## config.mk

```make
export PLATFORM = ihp-sg13g2
export DESIGN_NAME = pld_fifo_arbiter
export DESIGN_NICKNAME = d
export VERILOG_FILES = /design/src/rtl/pld_fifo_arbiter_pkg.sv /design/src/rtl/pld_fifo_arbiter_rr_priority_picker.sv /design/src/rtl/pld_fifo_arbiter.sv
export SDC_FILE = /design/constraint.sdc
export NUM_CORES = 1
export LEC_CHECK = 0
export ABC_AREA = 1
export BUFFER_PORTS_ARGS = -buffer_cell sg13g2_buf_2
export CAP_MARGIN = 10
export CORE_MARGIN = 18
export CORE_UTILIZATION = 39
export DETAILED_ROUTE_END_ITERATION = 10
export PLACE_DENSITY_LB_ADDON = 0.08
export SLEW_MARGIN = 20
export SYNTH_ARGS = -nofsm -noshare
export SYNTH_HDL_FRONTEND = slang
export SYNTH_HIERARCHICAL = 1
export SYNTH_SLANG_ARGS = --single-unit
```

## constraint.sdc

```tcl
create_clock -name clk -period 1.47 [get_ports clk]
set_input_delay 0.147 -clock clk [delete_from_list [all_inputs] [get_ports clk]]
set_output_delay 0.147 -clock clk [all_outputs]
set_load 0.01 [all_outputs]
```

## src/rtl/pld_fifo_arbiter_pkg.sv

```systemverilog
// Shared types and helpers for the payload-FIFO round-robin arbiter.
// Holds the FSM encoding, the round-robin search and the counter-width helper.
package pld_fifo_arbiter_pkg;

  typedef enum logic {
    IDLE  = 1'b0,
    BURST = 1'b1
  } state_e;

  localparam int unsigned MAX_SRC  = 8;
  localparam int unsigned MAX_ID_W = 3;

  function automatic int unsigned clog2_u(input int unsigned v);
    int unsigned r;
    r = 0;
    for (int unsigned k = 0; k < 32; k++) begin
      if ((64'd1 << k) < 64'(v)) r = k + 1;
    end
    return r;
  endfunction

  // First set request after 'last', wrapping modulo num; returns 'last' if none.
  function automatic logic [MAX_ID_W-1:0] rr_next(input logic [MAX_SRC-1:0]  req,
                                                  input logic [MAX_ID_W-1:0] last,
                                                  input int unsigned         num);
    logic [MAX_ID_W-1:0] pick;
    int unsigned         idx;
    pick = last;
    // Walk from the farthest candidate down so the nearest one wins.
    for (int unsigned k = MAX_SRC; k >= 1; k--) begin
      if (k <= num) begin
        idx = (32'(last) + k) % num;
        if (req[idx[MAX_ID_W-1:0]]) pick = MAX_ID_W'(idx);
      end
    end
    return pick;
  endfunction

endpackage

```

## src/rtl/pld_fifo_arbiter_rr_priority_picker.sv

```systemverilog
// Combinational round-robin picker: winner index after last_grant, plus any-request flag.
module pld_fifo_arbiter_rr_priority_picker
  import pld_fifo_arbiter_pkg::*;
#(
  parameter int unsigned NUM_SRC = 4,
  parameter int unsigned ID_W    = 2
) (
  input  logic [NUM_SRC-1:0] req,
  input  logic [ID_W-1:0]    last_grant,
  output logic [ID_W-1:0]    winner_c,
  output logic               any_req_c
);

  logic [MAX_SRC-1:0]  req_ext;
  logic [MAX_ID_W-1:0] pick;

  assign req_ext   = MAX_SRC'(req);
  assign pick      = rr_next(req_ext, MAX_ID_W'(last_grant), NUM_SRC);
  assign winner_c  = ID_W'(pick);
  assign any_req_c = |req;

endmodule

```

## src/rtl/pld_fifo_arbiter.sv

```systemverilog
// Round-robin arbiter sharing the payload FIFO write port among sources, one record per grant.
// Optional statistics counters built when PLD_FIFO_ARBITER_STATS_EN is defined.
module pld_fifo_arbiter
  import pld_fifo_arbiter_pkg::*;
#(
  parameter int unsigned NUM_SRC      = 4,
  parameter int unsigned WORD_WIDTH   = 64,
  parameter int unsigned BURST_WORDS  = 2,
  parameter int unsigned SRC_ID_WIDTH = 2
) (
  input  logic                          clk,
  input  logic                          reset,
  input  logic [NUM_SRC*WORD_WIDTH-1:0] src_data,
  input  logic [NUM_SRC-1:0]            src_valid,
  output logic [NUM_SRC-1:0]            src_rdy,
  input  logic                          arb_enable,
  output logic [WORD_WIDTH-1:0]         pld_fifo_din,
  output logic                          pld_fifo_wr,
  input  logic                          pld_fifo_full,
  output logic [SRC_ID_WIDTH-1:0]       grant_id,
  output logic                          busy,
  output logic [31:0]                   records_granted,
  output logic [31:0]                   stall_cycles
);

  localparam int unsigned             CNT_W     = clog2_u(BURST_WORDS) + 1;
  localparam logic [CNT_W-1:0]        LAST_WORD = CNT_W'(BURST_WORDS - 1);
  localparam logic [SRC_ID_WIDTH-1:0] LAST_SRC  = SRC_ID_WIDTH'(NUM_SRC - 1);

  state_e                  state, state_nxt;
  logic [SRC_ID_WIDTH-1:0] grant_q, grant_nxt;
  logic [SRC_ID_WIDTH-1:0] last_grant, last_grant_nxt;
  logic [CNT_W-1:0]        word_cnt, word_cnt_nxt;
  logic [SRC_ID_WIDTH-1:0] winner;
  logic                    any_req;
  logic                    start;
  logic                    in_burst;
  logic                    sel_valid;
  logic [WORD_WIDTH-1:0]   sel_data;
  logic                    xfer;

  pld_fifo_arbiter_rr_priority_picker #(
    .NUM_SRC (NUM_SRC),
    .ID_W    (SRC_ID_WIDTH)
  ) u_rr_priority_picker (
    .req        (src_valid),
    .last_grant (last_grant),
    .winner_c   (winner),
    .any_req_c  (any_req)
  );

  // Select the granted source's valid and word.
  always_comb begin
    sel_valid = 1'b0;
    sel_data  = '0;
    for (int unsigned i = 0; i < NUM_SRC; i++) begin
      if (grant_q == SRC_ID_WIDTH'(i)) begin
        sel_valid = src_valid[i];
        sel_data  = src_data[i*WORD_WIDTH +: WORD_WIDTH];
      end
    end
  end

  assign start    = arb_enable & any_req;
  assign in_burst = (state == BURST) & ~reset;

  always_ff @(posedge clk) begin
    if (reset) begin
      state      <= IDLE;
      grant_q    <= '0;
      last_grant <= LAST_SRC;
      word_cnt   <= '0;
    end else begin
      state      <= state_nxt;
      grant_q    <= grant_nxt;
      last_grant <= last_grant_nxt;
      word_cnt   <= word_cnt_nxt;
    end
  end

  always_comb begin
    state_nxt      = state;
    grant_nxt      = grant_q;
    last_grant_nxt = last_grant;
    word_cnt_nxt   = word_cnt;
    xfer           = 1'b0;
    unique case (state)
      IDLE: begin
        if (start) begin
          state_nxt      = BURST;
          grant_nxt      = winner;
          last_grant_nxt = winner;
          word_cnt_nxt   = '0;
        end
      end
      BURST: begin
        // Grant is held through valid gaps so a record is never split.
        xfer = sel_valid & ~pld_fifo_full & ~reset;
        if (xfer) begin
          if (word_cnt == LAST_WORD) begin
            state_nxt    = IDLE;
            word_cnt_nxt = '0;
          end else begin
            word_cnt_nxt = word_cnt + CNT_W'(1);
          end
        end
      end
      default: state_nxt = IDLE;
    endcase
  end

  always_comb begin
    src_rdy = '0;
    for (int unsigned i = 0; i < NUM_SRC; i++) begin
      src_rdy[i] = xfer & (grant_q == SRC_ID_WIDTH'(i));
    end
  end

  assign pld_fifo_wr  = xfer;
  assign pld_fifo_din = in_burst ? sel_data : '0;
  assign grant_id     = grant_q;
  assign busy         = in_burst;

`ifdef PLD_FIFO_ARBITER_STATS_EN
  logic [31:0] rec_cnt;
  logic [31:0] stall_cnt;
  logic        stall;

  assign stall = (state == BURST) & sel_valid & pld_fifo_full;

  // Saturating statistics counters.
  always_ff @(posedge clk) begin
    if (reset) begin
      rec_cnt   <= '0;
      stall_cnt <= '0;
    end else begin
      if ((state == IDLE) && start && (rec_cnt != 32'hFFFF_FFFF)) rec_cnt <= rec_cnt + 32'd1;
      if (stall && (stall_cnt != 32'hFFFF_FFFF)) stall_cnt <= stall_cnt + 32'd1;
    end
  end

  assign records_granted = rec_cnt;
  assign stall_cycles    = stall_cnt;
`else
  assign records_granted = '0;
  assign stall_cycles    = '0;
`endif

`ifndef SYNTHESIS
  always @(posedge clk) begin
    if (!reset) begin
      assert (!(pld_fifo_wr && pld_fifo_full)) else $error("pld_fifo_wr while pld_fifo_full");
      assert ($onehot0(src_rdy)) else $error("multiple src_rdy bits high");
    end
  end
`endif

endmodule

```

* Word-level counts from Yosys, hierarchy flattened
Index checks and enable logic that the tools add are counted.
W data, S select, Z words.
** Cells by class
- Add/sub/neg operators :: 5
- Multiply operators :: 0
- Divide/modulo/power cells :: 0
- $lt $le $gt $ge :: 4
- Equal/unequal tests :: 6
- Shift-type cells :: 0
- Multiplexer cells :: 30
- Bitwise logic cells :: 11
- Reduce and logical (&&, ||, !) cells :: 4
** Operators with widths (number)
- $mux W64 :: 5
- $lt A2 B4 Y1 const B :: 4
- $mux W2 :: 7
- $mux W1 :: 12
- $and A1 B1 Y1 :: 8
- $bmux W1 S2 :: 4
- $add A2 B1 Y2 const B :: 3
- $add A2 B2 Y2 const B :: 2
- $eq A2 B1 Y1 const B :: 2
- $eq A2 B2 Y1 const B :: 2
- $pmux W2 S2 :: 1
- $reduce_and A2 Y1 :: 2
- $reduce_or A4 Y1 :: 1
- $not A1 Y1 :: 3
- $logic_not A2 Y1 :: 1
- $ne A2 B1 Y1 const B :: 1
- $ne A2 B2 Y1 const B :: 1
- $pmux W1 S2 :: 1
** Word-level totals
- Register bits after elaboration :: 7
- Bits in latches :: 0
- Bits in writable memories :: 0
- ROM bits :: 0
- Input port bits :: 264
- Output and inout port bits :: 136
- Logic and storage cells :: 64
- Memories kept :: 0

* Depth between registers and ports, before layout
Gate-level depths: netlist of the first run.
- Depth after elaboration :: 9
- Mapped depth :: 12
- Gate-level depth less buffers :: 11

* Hierarchy
The synthesis of the first run kept the hierarchy.
** Modules (own cells, without submodules)
- pld_fifo_arbiter :: instances 1, cells an instance 483, area an instance 4617.6 um^2, seq. area each 342.9 um^2
- pld_fifo_arbiter_rr_priority_picker :: instances 1, cells an instance 37, area an instance 361.1 um^2, seq. area each 0.0 um^2

* Worst setup path after synthesis of the first run
OpenSTA, ideal clock, no wires.
- Kind :: reg-to-reg
- From :: register last_grant[0]
- To :: register grant_q[0] (netlist: grant_id[0])
- Library setup time :: 0.123 ns
- Arrival :: 0.832 ns
- Required time :: 1.347 ns
- Path slack :: 0.515 ns
- Stages on the path, launching flop included :: 11
- Buffers on the path :: 1
- Period minus slack after synthesis :: 0.955 ns
- Cell sequence :: dfrbpq_1 buf_16 xor2_1 nor2_2 nor2_2 nand2_2 nand2_2 nand2_2 nand2_1 nand2_1 a21oi_1
** Between the ends
- Longest elaborated chain between the ends :: 7
- Elaborated cells between the ends (all ways) :: 16
- Those cells by class :: add/sub (4); mux (12)
** Ends and longest elaborated chain
- start: declaration :: RTL line pld_fifo_arbiter.sv:32 : logic [SRC_ID_WIDTH-1:0] last_grant, last_grant_nxt;
- start signal: assignment :: RTL line pld_fifo_arbiter.sv:76 : last_grant <= last_grant_nxt;
- $add A2 B1 Y2 :: RTL line pld_fifo_arbiter_pkg.sv:32 : idx = (32'(last) + k) % num;
- $bmux W1 S2 :: RTL line pld_fifo_arbiter_pkg.sv:33 : if (req[idx[MAX_ID_W-1:0]]) pick = MAX_ID_W'(idx);
- $mux W1 (not written as such) :: RTL line pld_fifo_arbiter_pkg.sv:33
- $mux W2 (3 in a row) :: RTL line pld_fifo_arbiter_pkg.sv:33
- $mux W2 * :: RTL line pld_fifo_arbiter_pkg.sv:33
- named net winner[0] :: RTL line pld_fifo_arbiter.sv:34 : logic [SRC_ID_WIDTH-1:0] winner;
- end signal: assignment :: RTL line pld_fifo_arbiter.sv:75 : grant_q <= grant_nxt;
- end: declaration :: RTL line pld_fifo_arbiter.sv:31 : logic [SRC_ID_WIDTH-1:0] grant_q, grant_nxt;
Mark *: on every way through the listed nets, which the timed path passes. The rest lies on a longest branch. The select of a mux whose other input is x is not followed.
A chain may end at the register's enable or synchronous reset.

* Worst setup path after layout of the first run
- From :: register grant_q[0] (netlist: grant_id[0])
- To :: output pld_fifo_din[36]
** Between the ends
- Longest elaborated chain between the ends :: 6
- Elaborated cells between the ends (all ways) :: 9
- Those cells by class :: eq/ne (3); mux (5); reduce/logical (1)
** Ends and longest elaborated chain
- $logic_not A2 Y1 :: RTL line pld_fifo_arbiter.sv:57 : if (grant_q == SRC_ID_WIDTH'(i)) begin
- $mux W64 (3 in a row) :: RTL line pld_fifo_arbiter.sv:57
- $mux W64 * :: RTL line pld_fifo_arbiter.sv:57
- $mux W64 * :: RTL line pld_fifo_arbiter.sv:120 : assign pld_fifo_din = in_burst ? sel_data : '0;
- end: declaration :: RTL line pld_fifo_arbiter.sv:17 : output logic [WORD_WIDTH-1:0] pld_fifo_din,
Mark *: on every way between the ends. The rest lies on a longest branch, timed or not.

==> impl_metrics.json, run 1 <==
{
  "status": "completed",
  "whs_endpoint": "grant_id[0]",
  "rows": 29,
  "syn_inst": 520,
  "tns_ps": 0,
  "wire_per_inst_um": 28.1,
  "avgSynthCellArea_um2": 9.57,
  "synth_compound_area_share_pct": 31.6,
  "drt-metal2-wl_mm": 13.2,
  "cp_max_fo": 8,
  "synthSimpleGateAreaFrac_pct": 30.1,
  "final_util_pct": 65.2,
  "synth_comb_area_leader": "compound AO/OA/AOI/OAI gates",
  "clockRootBuffer": "buf_4",
  "pwr-share-seq_pct": 19.5,
  "drt_iter0_drc": 255,
  "synth-xor-area-share_pct": 0.583,
  "hpwl_mm": 22.9,
  "tightest_slew_ps": 199,
  "vias_per_cell": 5.18,
  "reg2reg_slack_ps": 310,
  "drt-pass1-iter-count": 4,
  "grt_overflow_total": 0,
  "metal3_wirelength_mm": 10.9,
  "antenna_left": 0,
  "num_vias": 4612,
  "drv_slew": 0,
  "taps": 0,
  "fmax_ghz": 0.730,
  "drc": 0,
  "syn-cell-area_um2": 4980,
  "rsz0062_at_grt": "false",
  "ys_types": 26,
  "cts_sinks": 7,
  "insertedDiodeCount": 0,
  "finClkSkew_ps": 3.77,
  "synth_top_area_share_pct": 18.7,
  "arrival_ps": 1220,
  "grt_util_all_layers_pct": 14.0,
  "synth_top_cell_by_area": "a221oi_1",
  "endpoint_kind": "output port",
  "cts_tree": "done",
  "synthTopCellsByCount": "nand2_1 (88), inv_1 (75), nor2_1 (74), buf_1 (70), o21ai_1 (66)",
  "crit_type": "reg -> out",
  "cts_max_level": 1,
  "grt_max_degree": 9,
  "seq_area_frac_synth_pct": 6.89,
  "r2r_end": "grant_id[0]",
  "cts_buffers": 3,
  "min_path_cells": 2,
  "dr_wl_metal4_um": 861,
  "fin_crit_sh_pct": 93.2,
  "setup_violations": 0,
  "ys_top_cells_by_area": "a221oi_1 (19%), nand2_1 (13%), o21ai_1 (12%)",
  "power-per-cell-area_nw_per_um2": 187,
  "finalWeightedCongestion": 0.547,
  "p_int_mw": 0.843,
  "yosysMostFrequentCell": "nand2_1",
  "p_sw_mw": 0.655,
  "totalWireLength_mm": 25.0,
  "initial_core_util_pct": 40.4,
  "die_w_um": 149,
  "crit_required_ps": 1320,
  "area_delta_synth_final_pct": 61.3,
  "hp-start": "reset",
  "numPortBuffers": 335,
  "fin_nets": 1155,
  "final-hold-violation-count": 0,
  "synthMuxAreaShare_pct": 0,
  "p_leak_nw": 313,
  "regToRegStartpoint": "last_grant[0]",
  "core_um2": 12300,
  "synthFlopType": "dfrbpq_1",
  "final.fill_count": 736,
  "fanout_violations": 0,
  "p_clk_share_pct": 8.4,
  "grt_pass1_vias": 4555,
  "rr_worst_depth": 10,
  "power_mw": 1.50,
  "grt_pass1_wl_mm": 34.6,
  "synth_seq_cells": 7,
  "clkTransAtPathRegs_ps": 40,
  "hold_buffers": 0,
  "irDropWorstVdd_uv": 3610,
  "die_h_um": 149,
  "finalCriticalPeriod_ps": 1370,
  "worst_setup_path_start_kind": "flop",
  "drive_gt1_share_pct": 42.8,
  "die-area_um2": 22200,
  "top_layer": "Metal4",
  "clock_latency_ps": 170,
  "p_comb_share_pct": 72.1,
  "relSlewSlack_pct": 92.1,
  "clockBufferDepth": 2,
  "ios": 400,
  "switching_share_pct": 43.7,
  "antenna_found_initial": 0,
  "hold_path.class": "in -> reg",
  "holdWs_ps": 134,
  "maxCapViolCount": 0,
  "yosys_warnings": 4
}
## power by group through the flow
stage / logic, mW / registers (mW) / clock network (mW)
after detailed placement: 1.04 / 0.291 / 0
after global routing: 1.19 / 0.293 / 0.137
final: 1.08 / 0.292 / 0.126
after CTS: 1.04 / 0.289 / 0.126
after global placement: 1.02 / 0.290 / 0
after floorplan: 0.697 / 0.286 / 0
## through the flow
step	instance area [µm²]	instances	setup slack, ps
finish	8030	890	100
global route	8030	890	4.59
CTS	7980	888	4.66
detailed placement	7930	884	192
global placement	7930	884	243
floorplan	5480	589	515
## layout by cell type, fill, tap and decap left out
cell	n
a21oi_1	4
a221oi_1	64
a22oi_1	1
buf_1	44
buf_2	351
buf_4	3
buf_8	2
dfrbpq_1	5
dfrbpq_2	2
inv_1	76
inv_2	2
inv_4	3
nand2_1	86
nand2_2	11
nand3_1	9
nand4_1	1
nor2_1	74
nor2_2	5
nor2b_1	5
nor2b_2	2
nor3_1	1
o21ai_1	66
tiehi	7
tielo	64
xnor2_1	1
xor2_1	1
## state kept, by name, summed over array words and instances (netlist names)
name	count
grant_id	2
last_grant	2
word_cnt	2
state	1
## critical path: stages (launching register included)
cell	delay, ps
dfrbpq_2	240
nor2_2	80
buf_8	90
buf_8	80
buf_1	150
nand2_1	90
o21ai_1	80
a221oi_1	70
nor2_1	70
buf_2	100
## what timing repair did
| action | CTS | global route |
|---|---|---|
| setup buffers | 0 | 2 |
| resized for setup | 0 | 9 |
| setup endpoints to repair | 0 | 54 |
## area by class of cell
type | count | area, µm² | area share, %
Inverter | 80 | 455 | 5.67
Clock buffer | 3 | 43.5 | 0.542
Tie cell | 71 | 515 | 6.42
Sequential cell | 7 | 347 | 4.32
Timing Repair Buffer | 397 | 3550 | 44.2
Clock inverter | 1 | 5.44 | 0.0678
Multi-Input combinational cell | 331 | 3110 | 38.8
## cells by family (layout without fill, tap and decap cells)
family	Yosys count	after routing
flops	7	7
buf+inv	180	481
simple gates	194	194
xor+xnor	2	2
other cells	2	71
compound gates	135	135
## per-layer routing
metal   global-route usage, %  vias to the layer above
Metal1                      -                     2334
Metal2                   35.4                     2140
Metal3                   21.9                      138
Metal5                      0                        -
Metal4                  0.125                        0
## worst max path at each step
stage                       start  cells past startpoint  slack [ps]          endpoint
floorplan           last_grant[0]                     10         520       grant_id[0]
global placement      grant_id[1]                      7         240   pld_fifo_din[1]
detailed placement    grant_id[1]                      7         190  pld_fifo_din[19]
CTS                   grant_id[1]                      7           5  pld_fifo_din[22]
global route          grant_id[1]                      9           5  pld_fifo_din[36]
finish                grant_id[0]                      9         100  pld_fifo_din[36]
(Power assumes the default switching activity.)
==> run 2: changes to the inputs <==
--- a/config.mk
+++ b/config.mk
@@ -9,7 +9,7 @@
 export BUFFER_PORTS_ARGS = -buffer_cell sg13g2_buf_2
 export CAP_MARGIN = 10
 export CORE_MARGIN = 18
-export CORE_UTILIZATION = 39
+export CORE_UTILIZATION = 30
 export DETAILED_ROUTE_END_ITERATION = 10
 export PLACE_DENSITY_LB_ADDON = 0.08
 export SLEW_MARGIN = 20
==> run 2 against run 1 <==
Net effect: clock skew shrank 2.6 ps; setup slack gained 22 ps; first-iteration DRC count shrank 0.78%; largest power group unchanged; die area grew 22%; non-clock buffer count grew 6; highest routed layer unchanged; sequential power is essentially flat; global-route usage shrank 2.5 points.
==> impl_metrics.json, run 2 (same netlist as run 1, synthesis figures left out) <==
{
  "status": "completed",
  "cp.buffers_inverters": 4,
  "hp-start": "reset",
  "p_int_mw": 0.844,
  "fin_crit_sh_pct": 91.7,
  "clockRootBuffer": "buf_4",
  "switching_share_pct": 43.5,
  "p_clk_share_pct": 8.2,
  "crit_family": "buffers and inverters",
  "taps": 0,
  "tns_ps": 0,
  "drive_gt1_share_pct": 42.9,
  "ios": 400,
  "endpoint_kind": "output port",
  "worst_setup_path_start_kind": "flop",
  "fin_ws_ps": 122,
  "cp_max_fo": 8,
  "fin_nets": 1161,
  "maxCapViolCount": 0,
  "clkTransAtPathRegs_ps": 30,
  "power_mw": 1.50,
  "setup_violations": 0,
  "final_cell_mix": "buf_2 (351), nand2_1 (86), inv_1 (76), nor2_1 (74), o21ai_1 (66)",
  "final-hold-violation-count": 0,
  "die_w_um": 165,
  "place_worst_setup_slack_ps": 206,
  "core_um2": 16000,
  "cp_slowest_cell": "dfrbpq_2",
  "regToRegStartpoint": "last_grant[0]",
  "place_area_um2": 8000,
  "arrival_ps": 1200,
  "fanout_violations": 0,
  "p_leak_nw": 528,
  "drc": 0,
  "insertedDiodeCount": 0,
  "p_comb_share_pct": 72.3,
  "whs_endpoint": "grant_id[0]",
  "cts_sinks": 7,
  "dr_wl_metal4_um": 914,
  "rows": 33,
  "metal3_wirelength_mm": 10.4,
  "clockBufferDepth": 2,
  "wire_per_inst_um": 28.3,
  "p_sw_mw": 0.651,
  "antenna_found_initial": 0,
  "relSlewSlack_pct": 92.4,
  "crit_type": "reg -> out",
  "cts_buffers": 3,
  "pwr-share-seq_pct": 19.4,
  "reg2reg_slack_ps": 300,
  "vias_per_cell": 5.09,
  "totalWireLength_mm": 25.3,
  "grt_pass1_vias": 4552,
  "crit_top_cell": "buf_2",
  "grt_util_all_layers_pct": 11.5,
  "irDropWorstVdd_uv": 3640,
  "finalWeightedCongestion": 0.558,
  "area_delta_synth_final_pct": 62.4,
  "finClkSkew_ps": 1.12,
  "hold_path.class": "in -> reg",
  "rr_worst_depth": 9,
  "cts_max_level": 1,
  "finalCriticalPeriod_ps": 1350,
  "drt-metal2-wl_mm": 14.0,
  "r2r_end": "grant_id[1]",
  "finalInstanceArea_um2": 8080,
  "startpoint": "grant_id[0]",
  "antenna_left": 0,
  "hpwl_mm": 23.3,
  "initial_core_util_pct": 31.1,
  "tightest_slew_ps": 191,
  "cp_cell_sequence": "nor2_2 > buf_4 > buf_1 > buf_2 > nand2_1 > o21ai_1 > a221oi_1 > nor2_1 > buf_2",
  "drt_iter0_drc": 253,
  "num_vias": 4561,
  "rsz0062_at_grt": "false",
  "numPortBuffers": 335,
  "layout_commonest_cell": "buf_2",
  "grt_pass1_wl_mm": 34.5,
  "drt-pass1-iter-count": 4,
  "clock_latency_ps": 160,
  "power-per-cell-area_nw_per_um2": 185,
  "cts_tree": "done",
  "drv_slew": 0,
  "cp_slowest_stage_delay_ps": 230,
  "grt_overflow_total": 0,
  "grt_max_degree": 9,
  "die-area_um2": 27200,
  "crit_required_ps": 1320,
  "die_h_um": 165,
  "min_path_cells": 2,
  "fmax_ghz": 0.742
}
## run 2: cell types whose count changed in the layout (fill, tap and decap cells not counted), sizes merged
cell and delta:
buf +6
## run 2: routing by layer
layer	up-vias	global-route usage (%)	share of wire (%)
Metal2	2076	30.4	55
Metal1	2350	-	-
Metal4	0	0.339	3.6
Metal3	135	16.8	41
Metal5	-	0	0
## run 2: worst max path at each step
| stage | slack (ps) | to | cells after the start |
|---|---|---|---|
| 6_report | 120 | pld_fifo_din[24] | 9 |
| 4_1_cts | 20 | pld_fifo_din[24] | 8 |
| 2_1_floorplan | 520 | grant_id[0] | 10 |
| 3_5_place_dp | 210 | pld_fifo_din[24] | 8 |
| 5_1_grt | 10 | pld_fifo_din[25] | 9 |
| 3_3_place_gp | 230 | pld_fifo_din[24] | 8 |
## run 2: cell type report
class	instances	area, µm²
Fill cell	1083	7900
Timing Repair Buffer	403	3610
Multi-Input combinational cell	331	3110
Tie cell	71	515
Inverter	80	455
Sequential cell	7	347
Clock buffer	3	43.5
Clock inverter	1	5.44
## run 2: power groups by stage
stage | registers [mW] | logic, mW | clock network, mW
global placement | 0.290 | 1.04 | 0
finish | 0.291 | 1.08 | 0.123
floorplan | 0.286 | 0.697 | 0
detailed placement | 0.291 | 1.06 | 0
global route | 0.292 | 1.20 | 0.137
CTS | 0.288 | 1.06 | 0.128
## run 2: timing repair
action / in CTS / in global routing
hold endpoints to repair: 0 / 0
setup endpoints to repair: 0 / 56
hold buffers: 0 / 0
gates resized for setup: 0 / 10
setup buffers: 0 / 2
## run 2: stage by stage
stage          std cells  util (%)  hold slack, ps
6_report             896      50.6             131
5_1_grt              896      50.6             127
4_1_cts              894      50.3             127
3_5_place_dp         890      50.0             267
3_3_place_gp         890      50.0             268
2_1_floorplan        589         -             200
==> run 3: changes to the inputs <==
==> constraint.sdc (replaced) <==
create_clock -name clk -period 1.1 [get_ports clk]
set_input_delay 0.11 -clock clk [delete_from_list [all_inputs] [get_ports clk]]
set_output_delay 0.11 -clock clk [all_outputs]
set_load 0.05 [all_outputs]
==> run 3 against run 2 <==
Net effect: the flow now finishes with violations (negative setup slack); sequential power increased by 34%; first-iteration DRC count increased by 37%; cell count increased by 2.3%; via count increased by 2.1%; setup slack got worse by 270 ps; clock skew increased by 2.0 ps; combinational power increased by 150%; largest power group unchanged.
==> impl_metrics.json, run 3 (same netlist as run 1, synthesis figures left out) <==
{
  "status": "complete, but fails checks",
  "violations": "negative setup slack",
  "grt_pass1_wl_mm": 36.4,
  "tightest_slew_ps": 262,
  "cts_tree": "done",
  "clock_latency_ps": 170,
  "area_delta_synth_final_pct": 110,
  "reg2reg_slack_ps": -30,
  "hpwl_mm": 23.0,
  "place_worst_setup_slack_ps": -1.89,
  "drt_iter0_drc": 347,
  "hold_path.class": "in -> reg",
  "taps": 0,
  "ios": 400,
  "arrival_ps": 1140,
  "antenna_found_initial": 0,
  "final.fill_count": 872,
  "cts_sinks": 7,
  "grt_util_all_layers_pct": 12.1,
  "rows": 33,
  "relSlewSlack_pct": 89.6,
  "drc": 0,
  "hp-start": "reset",
  "worst_setup_path_start_kind": "flop",
  "clockRootBuffer": "buf_4",
  "crit_family": "buffers and inverters",
  "finClkSkew_ps": 3.13,
  "grt_overflow_total": 0,
  "fin_ws_ps": -149,
  "p_leak_nw": 461,
  "fin_nets": 1182,
  "wire_per_inst_um": 29.4,
  "numPortBuffers": 335,
  "layout_commonest_cell": "buf_2",
  "die_w_um": 165,
  "totalWireLength_mm": 26.9,
  "tns_ps": -7090,
  "whs_endpoint": "grant_id[0]",
  "die_h_um": 165,
  "finalWeightedCongestion": 0.586,
  "num_vias": 4658,
  "vias_per_cell": 5.08,
  "maxCapViolCount": 0,
  "cp.buffers_inverters": 3,
  "drt-pass1-iter-count": 5,
  "cts_max_level": 1,
  "grt_pass1_vias": 4647,
  "setup_violations": 72,
  "cts_buffers": 3,
  "irDropWorstVdd_uv": 7700,
  "fmax_ghz": 0.801,
  "finalCriticalPeriod_ps": 1250,
  "rsz0062_at_grt": "true",
  "cp_slowest_stage_delay_ps": 220,
  "antenna_left": 0,
  "r2r_end": "grant_id[0]",
  "clkTransAtPathRegs_ps": 40,
  "fin_crit_sh_pct": 114,
  "cp_slowest_cell": "dfrbpq_2",
  "hold_buffers": 0,
  "drive_gt1_share_pct": 59.5,
  "regToRegStartpoint": "last_grant[0]",
  "insertedDiodeCount": 0,
  "power-per-cell-area_nw_per_um2": 311,
  "initial_core_util_pct": 31.1,
  "die-area_um2": 27200,
  "cp_cell_sequence": "nor2_2 > buf_8 > buf_16 > nand2_2 > o21ai_1 > a221oi_1 > nor2_2 > buf_8",
  "core_um2": 16000,
  "endpoint_kind": "output port",
  "crit_required_ps": 990,
  "min_path_cells": 2,
  "cp_max_fo": 8,
  "drv_slew": 0,
  "final-hold-violation-count": 0,
  "grt_max_degree": 9,
  "crit_type": "reg -> out",
  "fanout_violations": 0,
  "clockBufferDepth": 2,
  "rr_worst_depth": 11,
  "final_cell_mix": "buf_2 (284), buf_8 (90), inv_1 (74), nor2_2 (73), o21ai_1 (66)"
}
==> run 3: changes by cell type in the layout (fill, tap and decap cells not counted), moves of 53 or more <==
cell and delta:
buf_8 +89, nor2_2 +68, nor2_1 -68, buf_2 -67, nand2_2 +53, nand2_1 -53
==> run 3: per-stage QoR <==
step	hold slack, ps	instance area, µm²	util [%]	instances	power, mW
3_5_place_dp	262	8540	53.4	899	2.39
4_1_cts	84.6	10000	62.6	910	3.00
2_1_floorplan	163	5730	-	589	1.81
6_report	90.3	10500	65.5	917	3.25
3_3_place_gp	264	8540	53.4	899	2.37
5_1_grt	86.2	10500	65.5	917	3.44
==> run 3: cell type report <==
class                      count  area [µm²]  area share [%]
clock buffer                   3        43.5           0.416
clock inverter                 1        5.44          0.0520
inverter                      80         459            4.38
multi-input combinational    331        3550            33.9
sequential                     7         347            3.31
tie                           71         515            4.92
timing repair buffer         424        5550            53.0
==> run 3: worst reg2reg max path: stages (launching register included) <==
cell      delay, ps
dfrbpq_1        280
buf_1           150
nand2_1          80
nand2_2          60
nor2_2           50
nor2_2           70
nand2_2          60
nand2_2          40
nand2_2          40
nand2_1          30
nand2_1          70
a21oi_1          80
==> run 3: power by group <==
part           internal, mW  switching [mW]
registers             0.368          0.0219
clock network         0.102          0.0692
logic                  1.27            1.42
==> run 3: timing repair <==
action,in CTS,in global routing
pin swaps,40,31
gates resized for setup,200,60
endpoints found under the setup margin,70,75
setup buffers,7,7
==> run 3: worst max-delay path by stage <==
stage	startpoint	end	slack (ps)	depth (start not counted)
3_3_place_gp	grant_id[0]	pld_fifo_din[0]	8	8
5_1_grt	grant_id[0]	pld_fifo_din[58]	-230	8
2_1_floorplan	grant_id[1]	pld_fifo_din[15]	20	7
4_1_cts	grant_id[0]	pld_fifo_din[34]	-110	8
6_report	grant_id[0]	pld_fifo_din[16]	-150	8
3_5_place_dp	grant_id[0]	pld_fifo_din[0]	-2	8
==> run 3: per-layer routing <==
layer   GRT usage [%]  wire length (µm)
Metal2           31.9             14900
Metal3           17.6             10800
Metal4          0.593              1230
Metal5              0                 0
